## src/rtl/fuzz_top.sv

```systemverilog
// fuzz_top: registered multi-function datapath for the rewiring fuzz harness.
// One 154-bit stimulus vector in, one 159-bit registered result vector out.
// Every output bit is driven straight from a flop; latency is one cycle.
module fuzz_top (
    input  logic         clk,
    input  logic         rst,
    input  logic [153:0] in_flat,
    output logic [158:0] out_flat
);

    localparam logic [31:0] LFSR_MASK = 32'h8020_0003;
    localparam logic [31:0] LFSR_SEED = 32'h0000_0001;

    typedef enum logic [1:0] {
        OP_ADD = 2'b00,
        OP_SUB = 2'b01,
        OP_AND = 2'b10,
        OP_XOR = 2'b11
    } alu_op_e;

    // ---------------------------------------------------------------
    // Stimulus field decode
    // ---------------------------------------------------------------
    logic [31:0] a, b, c, d;
    alu_op_e     op;
    logic        acc_en, acc_clr;
    logic [4:0]  rot_amt;
    logic        rot_dir;
    logic        lfsr_load, lfsr_step;
    logic        cnt_en, cnt_load, cnt_dir;

    assign a         = in_flat[31:0];
    assign b         = in_flat[63:32];
    assign c         = in_flat[95:64];
    assign d         = in_flat[127:96];
    assign op        = alu_op_e'(in_flat[129:128]);
    assign acc_en    = in_flat[130];
    assign acc_clr   = in_flat[131];
    assign rot_amt   = in_flat[136:132];
    assign rot_dir   = in_flat[137];
    assign lfsr_load = in_flat[138];
    assign lfsr_step = in_flat[139];
    assign cnt_en    = in_flat[140];
    assign cnt_load  = in_flat[141];
    assign cnt_dir   = in_flat[142];

    // Reserved control bits are deliberately ignored.
    logic unused_reserved;
    assign unused_reserved = ^in_flat[153:143];

    // ---------------------------------------------------------------
    // State
    // ---------------------------------------------------------------
    logic [31:0] alu_q, alu_d;
    logic        zero_q, zero_d;
    logic        carry_q, carry_d;
    logic [31:0] rot_q, rot_d;
    logic [5:0]  pop_q, pop_d;
    logic [5:0]  clz_q, clz_d;
    logic [31:0] acc_q, acc_d;
    logic        acc_ovf_q, acc_ovf_d;
    logic [31:0] lfsr_q, lfsr_d;
    logic [15:0] cnt_q, cnt_d;

    // ---------------------------------------------------------------
    // Combinational next-state
    // ---------------------------------------------------------------
    logic [32:0] alu_sum;
    logic [32:0] acc_sum;
    logic [63:0] rot_left, rot_right;

    assign alu_sum   = {1'b0, a} + {1'b0, b};
    assign acc_sum   = {1'b0, acc_q} + {1'b0, d};
    // Rotating a doubled copy turns a rotate into a plain shift; amt 0 passes c.
    assign rot_left  = {c, c} << rot_amt;
    assign rot_right = {c, c} >> rot_amt;

    // ALU result, carry/no-borrow flag and zero flag from the current operands
    always_comb begin
        // NOTE: defaults first so no path leaves a variable unassigned (no latch).
        alu_d   = '0;
        carry_d = 1'b0;
        unique case (op)
            OP_ADD: begin
                alu_d   = alu_sum[31:0];
                carry_d = alu_sum[32];
            end
            OP_SUB: begin
                alu_d   = a - b;
                carry_d = (a >= b);
            end
            OP_AND: alu_d = a & b;
            OP_XOR: alu_d = a ^ b;
            default: alu_d = '0;
        endcase
        zero_d = (alu_d == 32'd0);
    end

    // Rotator output select by direction
    always_comb begin
        rot_d = rot_dir ? rot_right[31:0] : rot_left[63:32];
    end

    // Population count of d
    always_comb begin
        pop_d = '0;
        for (int i = 0; i < 32; i++) begin
            pop_d = pop_d + {5'b0, d[i]};
        end
    end

    // Leading-zero count of b; the highest set bit wins, b = 0 gives 32
    always_comb begin
        clz_d = 6'd32;
        for (int i = 0; i < 32; i++) begin
            if (b[i]) begin
                clz_d = 6'(31 - i);
            end
        end
    end

    // Accumulator with sticky overflow; clear beats enable
    always_comb begin
        acc_d     = acc_q;
        acc_ovf_d = acc_ovf_q;
        if (acc_clr) begin
            acc_d     = '0;
            acc_ovf_d = 1'b0;
        end else if (acc_en) begin
            acc_d     = acc_sum[31:0];
            acc_ovf_d = acc_ovf_q | acc_sum[32];
        end
    end

    // Galois LFSR; load beats step and a zero seed is replaced so it never locks up
    always_comb begin
        lfsr_d = lfsr_q;
        if (lfsr_load) begin
            lfsr_d = (c == 32'd0) ? LFSR_SEED : c;
        end else if (lfsr_step) begin
            lfsr_d = (lfsr_q >> 1) ^ (lfsr_q[0] ? LFSR_MASK : 32'd0);
        end
    end

    // Up/down counter; load beats count
    always_comb begin
        cnt_d = cnt_q;
        if (cnt_load) begin
            cnt_d = a[15:0];
        end else if (cnt_en) begin
            cnt_d = cnt_dir ? (cnt_q - 16'd1) : (cnt_q + 16'd1);
        end
    end

    // ---------------------------------------------------------------
    // Registers
    // ---------------------------------------------------------------

    // Per-cycle result registers (no enables)
    always_ff @(posedge clk or posedge rst) begin
        if (rst) begin
            // NOTE: non-blocking assignments so every flop samples pre-edge values.
            alu_q   <= '0;
            zero_q  <= 1'b0;
            carry_q <= 1'b0;
            rot_q   <= '0;
            pop_q   <= '0;
            clz_q   <= '0;
        end else begin
            alu_q   <= alu_d;
            zero_q  <= zero_d;
            carry_q <= carry_d;
            rot_q   <= rot_d;
            pop_q   <= pop_d;
            clz_q   <= clz_d;
        end
    end

    // Stateful units: accumulator, LFSR, counter
    always_ff @(posedge clk or posedge rst) begin
        if (rst) begin
            acc_q     <= '0;
            acc_ovf_q <= 1'b0;
            lfsr_q    <= LFSR_SEED;
            cnt_q     <= '0;
        end else begin
            acc_q     <= acc_d;
            acc_ovf_q <= acc_ovf_d;
            lfsr_q    <= lfsr_d;
            cnt_q     <= cnt_d;
        end
    end

    assign out_flat = {clz_q, acc_ovf_q, carry_q, zero_q, pop_q,
                       cnt_q, lfsr_q, rot_q, acc_q, alu_q};

endmodule

```

## config.mk

```make
export PLATFORM = ihp-sg13g2
export DESIGN_NAME = fuzz_top
export DESIGN_NICKNAME = d
export VERILOG_FILES = /design/src/rtl/fuzz_top.sv
export SDC_FILE = /design/constraint.sdc
export NUM_CORES = 1
export LEC_CHECK = 0
export BUFFER_PORTS_ARGS = -buffer_cell sg13g2_buf_2
export CAP_MARGIN = 15
export CORE_MARGIN = 30
export CORE_UTILIZATION = 32
export CTS_BUF_LIST = sg13g2_buf_16
export CTS_CLUSTER_DIAMETER = 80
export CTS_CLUSTER_SIZE = 4
export DETAILED_ROUTE_END_ITERATION = 8
export PLACE_DENSITY = 0.51
export SYNTH_ARGS = -nofsm -noshare
export SYNTH_HDL_FRONTEND = slang
export SYNTH_SLANG_ARGS = --single-unit
```

## constraint.sdc

```tcl
create_clock -name clk -period 3.45 [get_ports clk]
set_input_delay 0.1725 -clock clk [delete_from_list [all_inputs] [get_ports clk]]
set_output_delay 0.1725 -clock clk [all_outputs]
set_load 0.01 [all_outputs]
```

# Yosys cells after proc, flatten, opt, wreduce, memory -nomap -nowiden
# Cells that the tools add are included.
[classes]
div = 0
n_mul = 0
reduce_logical = 6
n_addsub = 36
mux = 46
n_shift = 2
bitwise = 4
n_eq_ne = 3
order_cmp = 1
[op_table]
columns = ["cell", "count"]
rows = [
  ["$mux W32", 7],
  ["$mux W6", 32],
  ["$add A6 B1 Y6", 26],
  ["$pmux W32 S4", 1],
  ["$add A32 B32 Y33", 2],
  ["$logic_not A32 Y1", 2],
  ["$shl A64 B5 Y64", 1],
  ["$shr A64 B5 Y32", 1],
  ["$mux W16", 3],
  ["$and A32 B32 Y32", 1],
  ["$ge A32 B32 Y1", 1],
  ["$sub A32 B32 Y32", 1],
  ["$xor A31 B32 Y32", 1],
  ["$xor A32 B32 Y32", 1],
  ["$add A16 B1 Y16 const B", 1],
  ["$sub A16 B1 Y16 const B", 1],
  ["$add A5 B1 Y6", 1],
  ["$reduce_bool A2 Y1", 3],
  ["$add A4 B1 Y5", 1],
  ["$add A3 B1 Y4", 1],
  ["$eq A2 B2 Y1 const B", 2],
  ["$add A2 B1 Y3", 1],
  ["$add A1 B1 Y2", 1],
  ["$eq A2 B1 Y1 const B", 1],
  ["other kinds (4)", 5],
]
[word_totals]
output_inout_bits = 159
inputBits = 156
reg_bits = 159
elab_cells = 108
mem_bits_ro = 0
n_memories = 0
latch_bits = 0
ram_bits = 0

# Depth between registers and ports, before layout
# Gate-level depths: netlist (run 1).
[logic_depth]
ltp_word = 32
depth_mapped = 26
ltp_nobuf = 17

# Least setup slack after synthesis (run 1)
# No wires, ideal clock.
[synth_timing]
path_type = "input port to flip-flop"
start = "input port in_flat[0]"
end = "register zero_q"
setup_slack_ns = 0.688
stages = 19
setup_time_ns = 0.134
n_path_buf = 2
t_arrival_ns = 2.628
path_cell_list = "buf_8 > nand2b_1 > a221oi_1 > o21ai_1 > a21o_1 > a21o_1 > a221oi_1 > buf_4 > nor3_1 > nor4_2 > nor3_1 > o21ai_1 > a21oi_1 > nor2b_1 > or4_1 > or4_1 > or4_1 > or4_1 > nor4_2"
[synth_between]
elab_chain_len = 3
word_cells_on_any_way = 6
cone_classes = "add/sub: 2; mux: 1; bitwise: 2; reduce/logical: 1"
[synth_lines]
columns = ["element", "line_no", "source"]
rows = [
  ["start, declared", "7", "input logic [153:0] in_flat,"],
  ["$sub A32 B32 Y32 or $add A32 B32 Y33 (tied branches)", "89, 72", ""],
  ["$pmux W32 S4 (*)", "83", "unique case (op)"],
  ["via alu_d[17]", "54", "logic [31:0] alu_q, alu_d;"],
  ["$logic_not A32 Y1 (*)", "96", "zero_d = (alu_d == 32'd0);"],
  ["via zero_d", "55", "logic zero_q, zero_d;"],
  ["end signal, assigned", "171", "zero_q <= zero_d;"],
  ["end, declared", "55", ""],
]
# Mark *: on every way through the listed nets, which the timed path passes. The rest lies on a longest branch.
# A chain may end at the register's enable or synchronous reset.

# Worst setup path in the final report (run 1)
[layout_timing]
start = "input port in_flat[1]"
end = "register zero_q"
# Same word-level chain as after synthesis.

==> results.cfg, run 1 <==
[pwr]
ir_worst_vdd_v = 0.0110
power.density_nw_per_um2 = 235
p_leak_uw = 4.00

[clocking]
cts.htree.levels = 5
cts_buffer_depth = 3
tritoncts = built
clk_latency_ns = 0.31
root_buffer = buf_16
numCtsBuffers = 49
clk_transition_reported_paths_ns = 0.02
clkSinkCount = 159

[global_routing]
gr-total-overflow = 0
grt_max_degree = 17
grt_pass1_vias = 18100
grtUsageTotal = 0.0837
grt_pass1_wl_mm = 134
antenna_found_initial = 0

[worst_hold_path]
hold_class = primary input to flop
hold_end = lfsr_q[19]
hold_start = in_flat[83]
min_path_cells = 3

[routing]
drc = 0
wl_per_cell_um = 32.4
metal3_length_mm = 43.1
vias = 18100
dr_wl_metal4_mm = 2.88
antenna_left = 0
firstDrtPassIters = 7
wl_metal2_mm = 45.5
dr.first_iter.drc_count = 1076
finalWirelength_mm = 91.4
viasPerCell = 6.41

[timing]
fanout_violations = 1
skew_ns = 0.00719
hold_slack_ns = 0.0677
final-setup-viol-count = 0
finalCritPeriodShare = 0.973
fmax_mhz = 298
post-route-min-period_ns = 3.36
worstMarginPinSlew_ns = 0.695
slew_headroom = 0.723
hold_viol = 0
rsz0062_at_grt = true
slew_viol_final = 0
worst_slack_ns = 0.0944

[synth]
ys_types = 38
yosysTopAreaCell = dfrbpq_1
synth_top_cell_area_share = 0.247
netlist_top_cells_area = dfrbpq_1 25%, mux2_1 10%, nor2_1 6.9%, o21ai_1 6.3%, nand2_1 5.8%
ys_seq_elements = 159
yosysWarnings = 1
synth_area_sq_um = 31500
syn_nets = 2690
synthFlopType = dfrbpq_1
yosysSeqAreaShare = 0.247
netlist_instances = 2534
syn_area_per_cell_sq_um = 12.4

[final_layout]
syn2layout_area_growth_pct = 13.2
nets = 2983
fin_area_sq_um = 35700
fillers = 6469
final_cell_mix = 307 x buf_2, 298 x nor2_1, 254 x nand2_1, 219 x o21ai_1, 202 x buf_1
fin_util = 0.367
layout_commonest_cell = buf_2
insertedDiodeCount = 0
drive_gt1_frac = 0.135

[placed_design]
hpwl_mm = 77.4
port_buffers = 303
post-place-ws_ns = 0.0907
placedInstanceArea_sq_um = 33200
gp_congestion = 0.592

[die]
die_w_um = 374
nWellTaps = 0
dieArea_sq_um = 140000
ios = 315
coreArea_sq_um = 97200
fp.dieH_um = 374
rows = 82
start_util = 0.325

[worst_setup_path]
crit_arrival_ns = 3.52
critPathMaxFanout = 6
regToRegStartpoint = acc_q[1]
path_class = primary input to flop
crit_required_ns = 3.62
worstRegToRegCells = 17
cp-end-kind = flop
ff2ff_setup_slack_ns = 0.26
r2r-end = acc_q[31]
cp-start-kind = primary input

[status]
outcome = finished, violations left
violations = fanout limit

[job]
drv_cap = 0
## worst max-delay path by stage
stage,from,endpoint,cells after the start
after floorplan,rst,acc_ovf_q,1
after CTS,in_flat[1],zero_q,19
after global routing,in_flat[1],zero_q,24
after global placement,in_flat[33],zero_q,19
after detailed placement,in_flat[33],zero_q,19
final,in_flat[1],zero_q,23
## Yosys cell counts (all sizes together), types with 32 or more instances
library cell,count
nor2,298
buf,276
nand2,258
o21ai,219
mux2,173
a21oi,171
dfrbpq,159
xnor2,122
inv,100
nand3,91
nor2b,91
nor3,75
and2,73
nand2b,66
xor2,51
a221oi,46
nand3b,43
a22oi,38
nor4,33
nand4,32
or2,32
## per-stage QoR
stage                     cells  setup TNS (ns)  power, uW
after floorplan            2534               0       4870
after global placement     2757               0       5490
after detailed placement   2757               0       5550
after CTS                  2815               0       8410
after global routing       2826         -0.0255       8800
final                      2826               0       8380
## layer usage
layer	global-route usage	vias up	part of all wire
Metal5	0	-	0.00020
Metal4	0.00185	4	0.031
Metal3	0.142	493	0.47
Metal2	0.196	8364	0.50
Metal1	-	9254	-
## where the power goes
group | internal (uW) | switching [uW]
clock network | 2060 | 770
registers | 2850 | 145
logic | 1100 | 1460
## worst max-delay path: stages
cell and delay (ns):
dlygate4sd3_1 0.35, buf_2 0.10, buf_1 0.10, nand2b_1 0.09, a221oi_1 0.23, nor3_1 0.11, o21ai_1 0.16, a21o_1 0.16
a221oi_1 0.09, buf_2 0.11, buf_1 0.10, o21ai_1 0.18, nand3_1 0.13, buf_4 0.11, nor3_1 0.10, o21ai_1 0.13
nor2_1 0.08, o21ai_1 0.08, or4_1 0.22, or4_1 0.21, or4_1 0.19, or4_1 0.21, nor4_2 0.08
## cell families (layout without fill, tap and decap cells)
family / after synthesis / count (layout) / share of synthesized area
buffers and inverters: 376 / 668 / 0.0962
multiplexers: 173 / 173 / 0.0995
XOR/XNOR: 173 / 173 / 0.0796
flip-flops: 159 / 159 / 0.247
AND/OR/NAND/NOR: 1148 / 1148 / 0.318
AO/OA/AOI/OAI: 505 / 505 / 0.160
## area by class of cell
cell class | count | area, sq um | area share
Clock inverter | 1 | 5.44 | 0.000153
Timing Repair Buffer | 518 | 4400 | 0.123
Sequential cell | 159 | 7790 | 0.218
Multi-Input combinational cell | 1999 | 20700 | 0.581
Inverter | 100 | 553 | 0.0155
Clock buffer | 49 | 2220 | 0.0623
## repair_timing
action	4_1_cts	5_1_grt
gates resized for setup	0	1
setup endpoints to repair	0	2
setup buffers	0	11
hold buffers	8	0
hold endpoints to repair	11	0
## sequential cells by signal (all words and copies together), names as in the netlist
signal and flops:
acc_q 32, alu_q 32, lfsr_q 32, rot_q 32
cnt_q 16, clz_q 6, pop_q 6, acc_ovf_q 1
carry_q 1, zero_q 1
No activity file was read; power rests on OpenSTA's default activity.
==> inputs of run 2 (changes only) <==
Settings changed: CORE_ASPECT_RATIO set to 0.7.
==> run 2 against run 1 <==
- the run still ends with fanout limit unresolved
- critical path depth decreased by 3
- die area increased by 0.43%
- total power increased by 0.41%
- sequential power about the same
- cell count increased by 0.39%
- maximum frequency increased by 8.2%
- flip-flop and latch count unchanged
- sequential share of layout area decreased by 0.051 points
- global-route usage about the same
- clock power increased by 2%
- non-clock buffer count increased by 11
- critical endpoint unchanged
==> results.cfg, run 2 (synthesized netlist as in run 1, its figures left out) <==
[status]
outcome = finished, violations left
violations = fanout limit

[timing]
post-route-min-period_ns = 3.10
fanout_violations = 1
worst_slack_ns = 0.349
rsz0062_at_grt = false
worstMarginPinSlew_ns = 0.439
hold_viol = 0
skew_ns = 0.00476
fmax_mhz = 322
finalCritPeriodShare = 0.899
tns_ns = 0
slew_headroom = 0.825
slew_viol_final = 0
final-setup-viol-count = 0

[clocking]
cts.htree.levels = 5
tritoncts = built
clkSinkCount = 159
numCtsBuffers = 49
cts_setup_buffers = 0
root_buffer = buf_16
clk_latency_ns = 0.30
clk_transition_reported_paths_ns = 0.02
cts_buffer_depth = 3

[die]
die_w_um = 435
coreArea_sq_um = 97800
dieArea_sq_um = 140000
rows = 69
ios = 315
nWellTaps = 0
fp.dieH_um = 323
start_util = 0.323

[worst_setup_path]
critPathMaxFanout = 8
r2r-end = acc_q[31]
path_class = primary input to flop
crit_arrival_ns = 3.27
cp-start-kind = primary input
regToRegStartpoint = acc_q[6]
crit_required_ns = 3.61
critPathLaunch = in_flat[1]
ff2ff_setup_slack_ns = 0.36
worstRegToRegCells = 17
cp-end-kind = flop

[pwr]
power.density_nw_per_um2 = 235
power.switching_uw = 2410
p_total_uw = 8420
pwr-share-clk = 0.343
swShare = 0.286
ir_worst_vdd_v = 0.00413
p_seq_frac = 0.354
p_leak_uw = 4.04
internal-power_uw = 6000
pwr-share-comb = 0.303

[global_routing]
grt_pass1_vias = 18500
grt_max_degree = 17
gr-total-overflow = 0
grtUsageTotal = 0.0834
grt_pass1_wl_mm = 135
antenna_found_initial = 0

[job]
drv_cap = 0

[routing]
vias = 18500
metal3_length_mm = 41.3
wl_metal2_mm = 48.9
finalWirelength_mm = 93.2
firstDrtPassIters = 6
dr_wl_metal4_mm = 2.98
dr.first_iter.drc_count = 1064
viasPerCell = 6.51
drc = 0
wl_per_cell_um = 32.8
antenna_left = 0

[worst_hold_path]
hold_end = lfsr_q[1]
min_path_cells = 3
hold_start = in_flat[65]
hold_class = primary input to flop

[placed_design]
port_buffers = 303
gp_congestion = 0.513
post-place-ws_ns = 0.0775
hpwl_mm = 78.6

[final_layout]
insertedDiodeCount = 0
nets = 2994
syn2layout_area_growth_pct = 13.4
fillers = 6507
layout_commonest_cell = buf_2
drive_gt1_frac = 0.134
final_cell_mix = 304 x buf_2, 298 x nor2_1, 254 x nand2_1, 219 x o21ai_1, 216 x buf_1
[run 2: how the worst max path moves through the flow]
stage,to,slack [ns],cells past startpoint
6_report,zero_q,0.35,20
2_1_floorplan,acc_ovf_q,0.36,1
3_3_place_gp,zero_q,0.1,18
3_5_place_dp,zero_q,0.08,18
4_1_cts,acc_q[31],0.23,18
5_1_grt,acc_q[31],0.008,17
[run 2: layout make-up]
type / instances / area, sq um / share of cell area
clock buffer: 49 / 2220 / 0.0621
clock inverter: 1 / 5.44 / 0.000152
inverter: 100 / 553 / 0.0155
multi-input combinational: 1999 / 20700 / 0.579
sequential: 159 / 7790 / 0.218
timing repair buffer: 529 / 4480 / 0.125
[run 2: what timing repair did]
| action | in CTS | in global routing |
|---|---|---|
| endpoints found under the hold margin | 10 | 0 |
| setup endpoints to repair | 0 | 1 |
| gates resized for setup | 0 | 1 |
| hold buffers | 8 | 0 |
[run 2: power groups by stage]
stage	clock network, uW	logic [uW]	registers [uW]
2_1_floorplan	0	1870	3000
3_3_place_gp	0	2500	2990
3_5_place_dp	0	2530	3000
4_1_cts	2910	2550	2980
5_1_grt	3000	2810	3010
6_report	2890	2550	2980
[run 2: through the flow]
stage / std cells / utilization / instance area, sq um / hold WS, ns
final: 2837 / 0.366 / 35800 / 0.0680
after global placement: 2779 / 0.342 / 33400 / 0.314
after global routing: 2837 / 0.366 / 35800 / 0.0113
after detailed placement: 2779 / 0.342 / 33400 / 0.318
after floorplan: 2534 / - / 31500 / 0.268
after CTS: 2837 / 0.366 / 35800 / 0.00559
[run 2: critical path, stage by stage]
cell and delay [ns]:
buf_2 0.09, a22oi_1 0.13, or3_1 0.15, a22oi_1 0.16, buf_1 0.12, nor3_1 0.15
a221oi_1 0.10, nor2b_1 0.16, a221oi_1 0.12, nor4_1 0.22, a21oi_1 0.09, nor4_1 0.18
buf_1 0.16, nand4_1 0.13, or4_1 0.21, or4_1 0.17, or4_1 0.21, or4_1 0.21
or4_1 0.23, nor4_2 0.09
[run 2: per-layer routing]
layer   GRT usage  vias to the layer above  part of all wire
Metal3      0.136                      475              0.44
Metal2      0.202                     8690              0.52
Metal1          -                     9285                 -
Metal4    0.00279                        8             0.032
Metal5          0                        -           0.00031
==> inputs of run 3 (changes only) <==
Settings changed: HOLD_SLACK_MARGIN set to 0.15, MAX_ROUTING_LAYER set to Metal4.
Clock period 3.45 ns to 3.83 ns, I/O delays scaled along.
==> run 3 against run 2 <==
- the run still ends with fanout limit unresolved
- largest cell class unchanged
- non-clock buffer count is 33 higher
- register-to-register slack better by 0.16 ns
- sequential share of layout area is 0.42 points lower
- routed wire length is 0.74% higher
- critical path type unchanged
==> results.cfg, run 3 (synthesized netlist as in run 1, its figures left out) <==
[status]
outcome = finished, violations left
violations = fanout limit

[clocking]
clkSinkCount = 159
tritoncts = built
numCtsBuffers = 49
root_buffer = buf_16
clk_latency_ns = 0.30
cts_setup_buffers = 0
cts_resized = 0
clk_transition_reported_paths_ns = 0.02
cts_hold_buf = 63
cts.htree.levels = 5
cts_buffer_depth = 3

[worst_hold_path]
hold_end = cnt_q[7]
hold_class = primary input to flop
min_path_cells = 4
hold_start = in_flat[140]

[routing]
vias = 18700
finalWirelength_mm = 93.9
firstDrtPassIters = 5
dr.first_iter.drc_count = 1115
drc = 0
antenna_left = 0
viasPerCell = 6.50
wl_per_cell_um = 32.7

[global_routing]
grt_pass1_vias = 18900
grtUsageTotal = 0.116
grt_pass1_wl_mm = 136
antenna_found_initial = 0
grt_max_degree = 17
gr-total-overflow = 0

[final_layout]
nets = 3027
final_cell_mix = 304 x buf_2, 298 x nor2_1, 254 x nand2_1, 219 x o21ai_1, 195 x buf_1
layout_commonest_cell = buf_2
insertedDiodeCount = 0
drive_gt1_frac = 0.131
fin_util = 0.373
syn2layout_area_growth_pct = 15.7

[timing]
fmax_mhz = 279
slew_headroom = 0.825
slew_viol_final = 0
rsz0062_at_grt = false
tns_ns = 0
final-setup-viol-count = 0
worstMarginPinSlew_ns = 0.440
hold_viol = 0
post-route-min-period_ns = 3.58
finalCritPeriodShare = 0.935
fanout_violations = 1
skew_ns = 0.00780

[worst_setup_path]
crit_arrival_ns = 3.75
path_class = primary input to flop
ff2ff_setup_slack_ns = 0.52
critPathMaxFanout = 8
regToRegStartpoint = acc_q[1]
cp-start-kind = primary input
crit_required_ns = 4.00
cp-end-kind = flop
r2r-end = acc_q[31]
worstRegToRegCells = 18

[pwr]
power.switching_uw = 2180
pwr-share-comb = 0.308
pwr-share-clk = 0.340
power.density_nw_per_um2 = 209
swShare = 0.286
ir_worst_vdd_v = 0.00941
p_leak_uw = 4.01
internal-power_uw = 5430
p_seq_frac = 0.352

[job]
drv_cap = 0

[placed_design]
port_buffers = 303
gp_congestion = 0.632
hpwl_mm = 78.4

[die]
fp.dieH_um = 323
ios = 315
start_util = 0.323
die_w_um = 435
dieArea_sq_um = 140000
nWellTaps = 0
rows = 69
coreArea_sq_um = 97800
[run 3: per-layer routing]
metal | part of all wire | vias to the layer above | wire length, um | track usage
Metal1 | - | 9354 | - | -
Metal2 | 0.52 | 8734 | 49200 | 0.204
Metal5 | 0 | - | 0 | -
Metal4 | 0.039 | 0 | 3630 | 0.00300
Metal3 | 0.44 | 562 | 41000 | 0.135
[run 3: power by group through the flow]
stage | Combinational, uW | Sequential (uW) | Clock (uW)
3_3_place_gp | 2250 | 2690 | 0
6_report | 2340 | 2680 | 2590
5_1_grt | 2580 | 2700 | 2690
4_1_cts | 2350 | 2690 | 2610
2_1_floorplan | 1680 | 2700 | 0
3_5_place_dp | 2290 | 2700 | 0
[run 3: how the worst max path moves through the flow]
stage / from / endpoint / slack, ns / cells after the start
after floorplan: rst / acc_ovf_q / 0.72 / 1
final: in_flat[1] / zero_q / 0.25 / 20
after CTS: in_flat[1] / zero_q / 0.27 / 20
after global routing: in_flat[1] / zero_q / 0.06 / 20
after global placement: in_flat[32] / zero_q / 0.33 / 20
after detailed placement: in_flat[1] / zero_q / 0.35 / 19
[run 3: stage by stage]
| step | instances | total power (uW) | hold slack, ns | area [sq um] | setup WS, ns |
|---|---|---|---|---|---|
| final | 2870 | 7610 | 0.205 | 36500 | 0.250 |
| after floorplan | 2534 | 4390 | 0.287 | 31500 | 0.724 |
| after global routing | 2870 | 7970 | 0.190 | 36500 | 0.0553 |
| after CTS | 2870 | 7650 | 0.155 | 36500 | 0.267 |
| after global placement | 2757 | 4940 | 0.317 | 33200 | 0.334 |
| after detailed placement | 2757 | 4990 | 0.314 | 33200 | 0.351 |
[run 3: area by class of cell]
cell class	instances	area, sq um
Timing Repair Buffer	562	5200
Fill cell	6434	61300
Inverter	100	553
Multi-Input combinational cell	1999	20700
Clock buffer	49	2220
Sequential cell	159	7790
Clock inverter	1	5.44
[run 3: critical path: stages]
cell           delay (ns)
dlygate4sd3_1        0.39
buf_2                0.13
nand2b_2             0.13
a221oi_1             0.24
o21ai_1              0.12
a21o_1               0.15
a21o_1               0.19
a221oi_1             0.35
buf_1                0.16
o21ai_1              0.11
nand3_1              0.14
nor3_1               0.07
o21ai_1              0.18
a21oi_1              0.11
nor2b_1              0.09
or4_1                0.23
or4_1                0.24
or4_1                0.21
or4_1                0.23
nor4_2               0.08
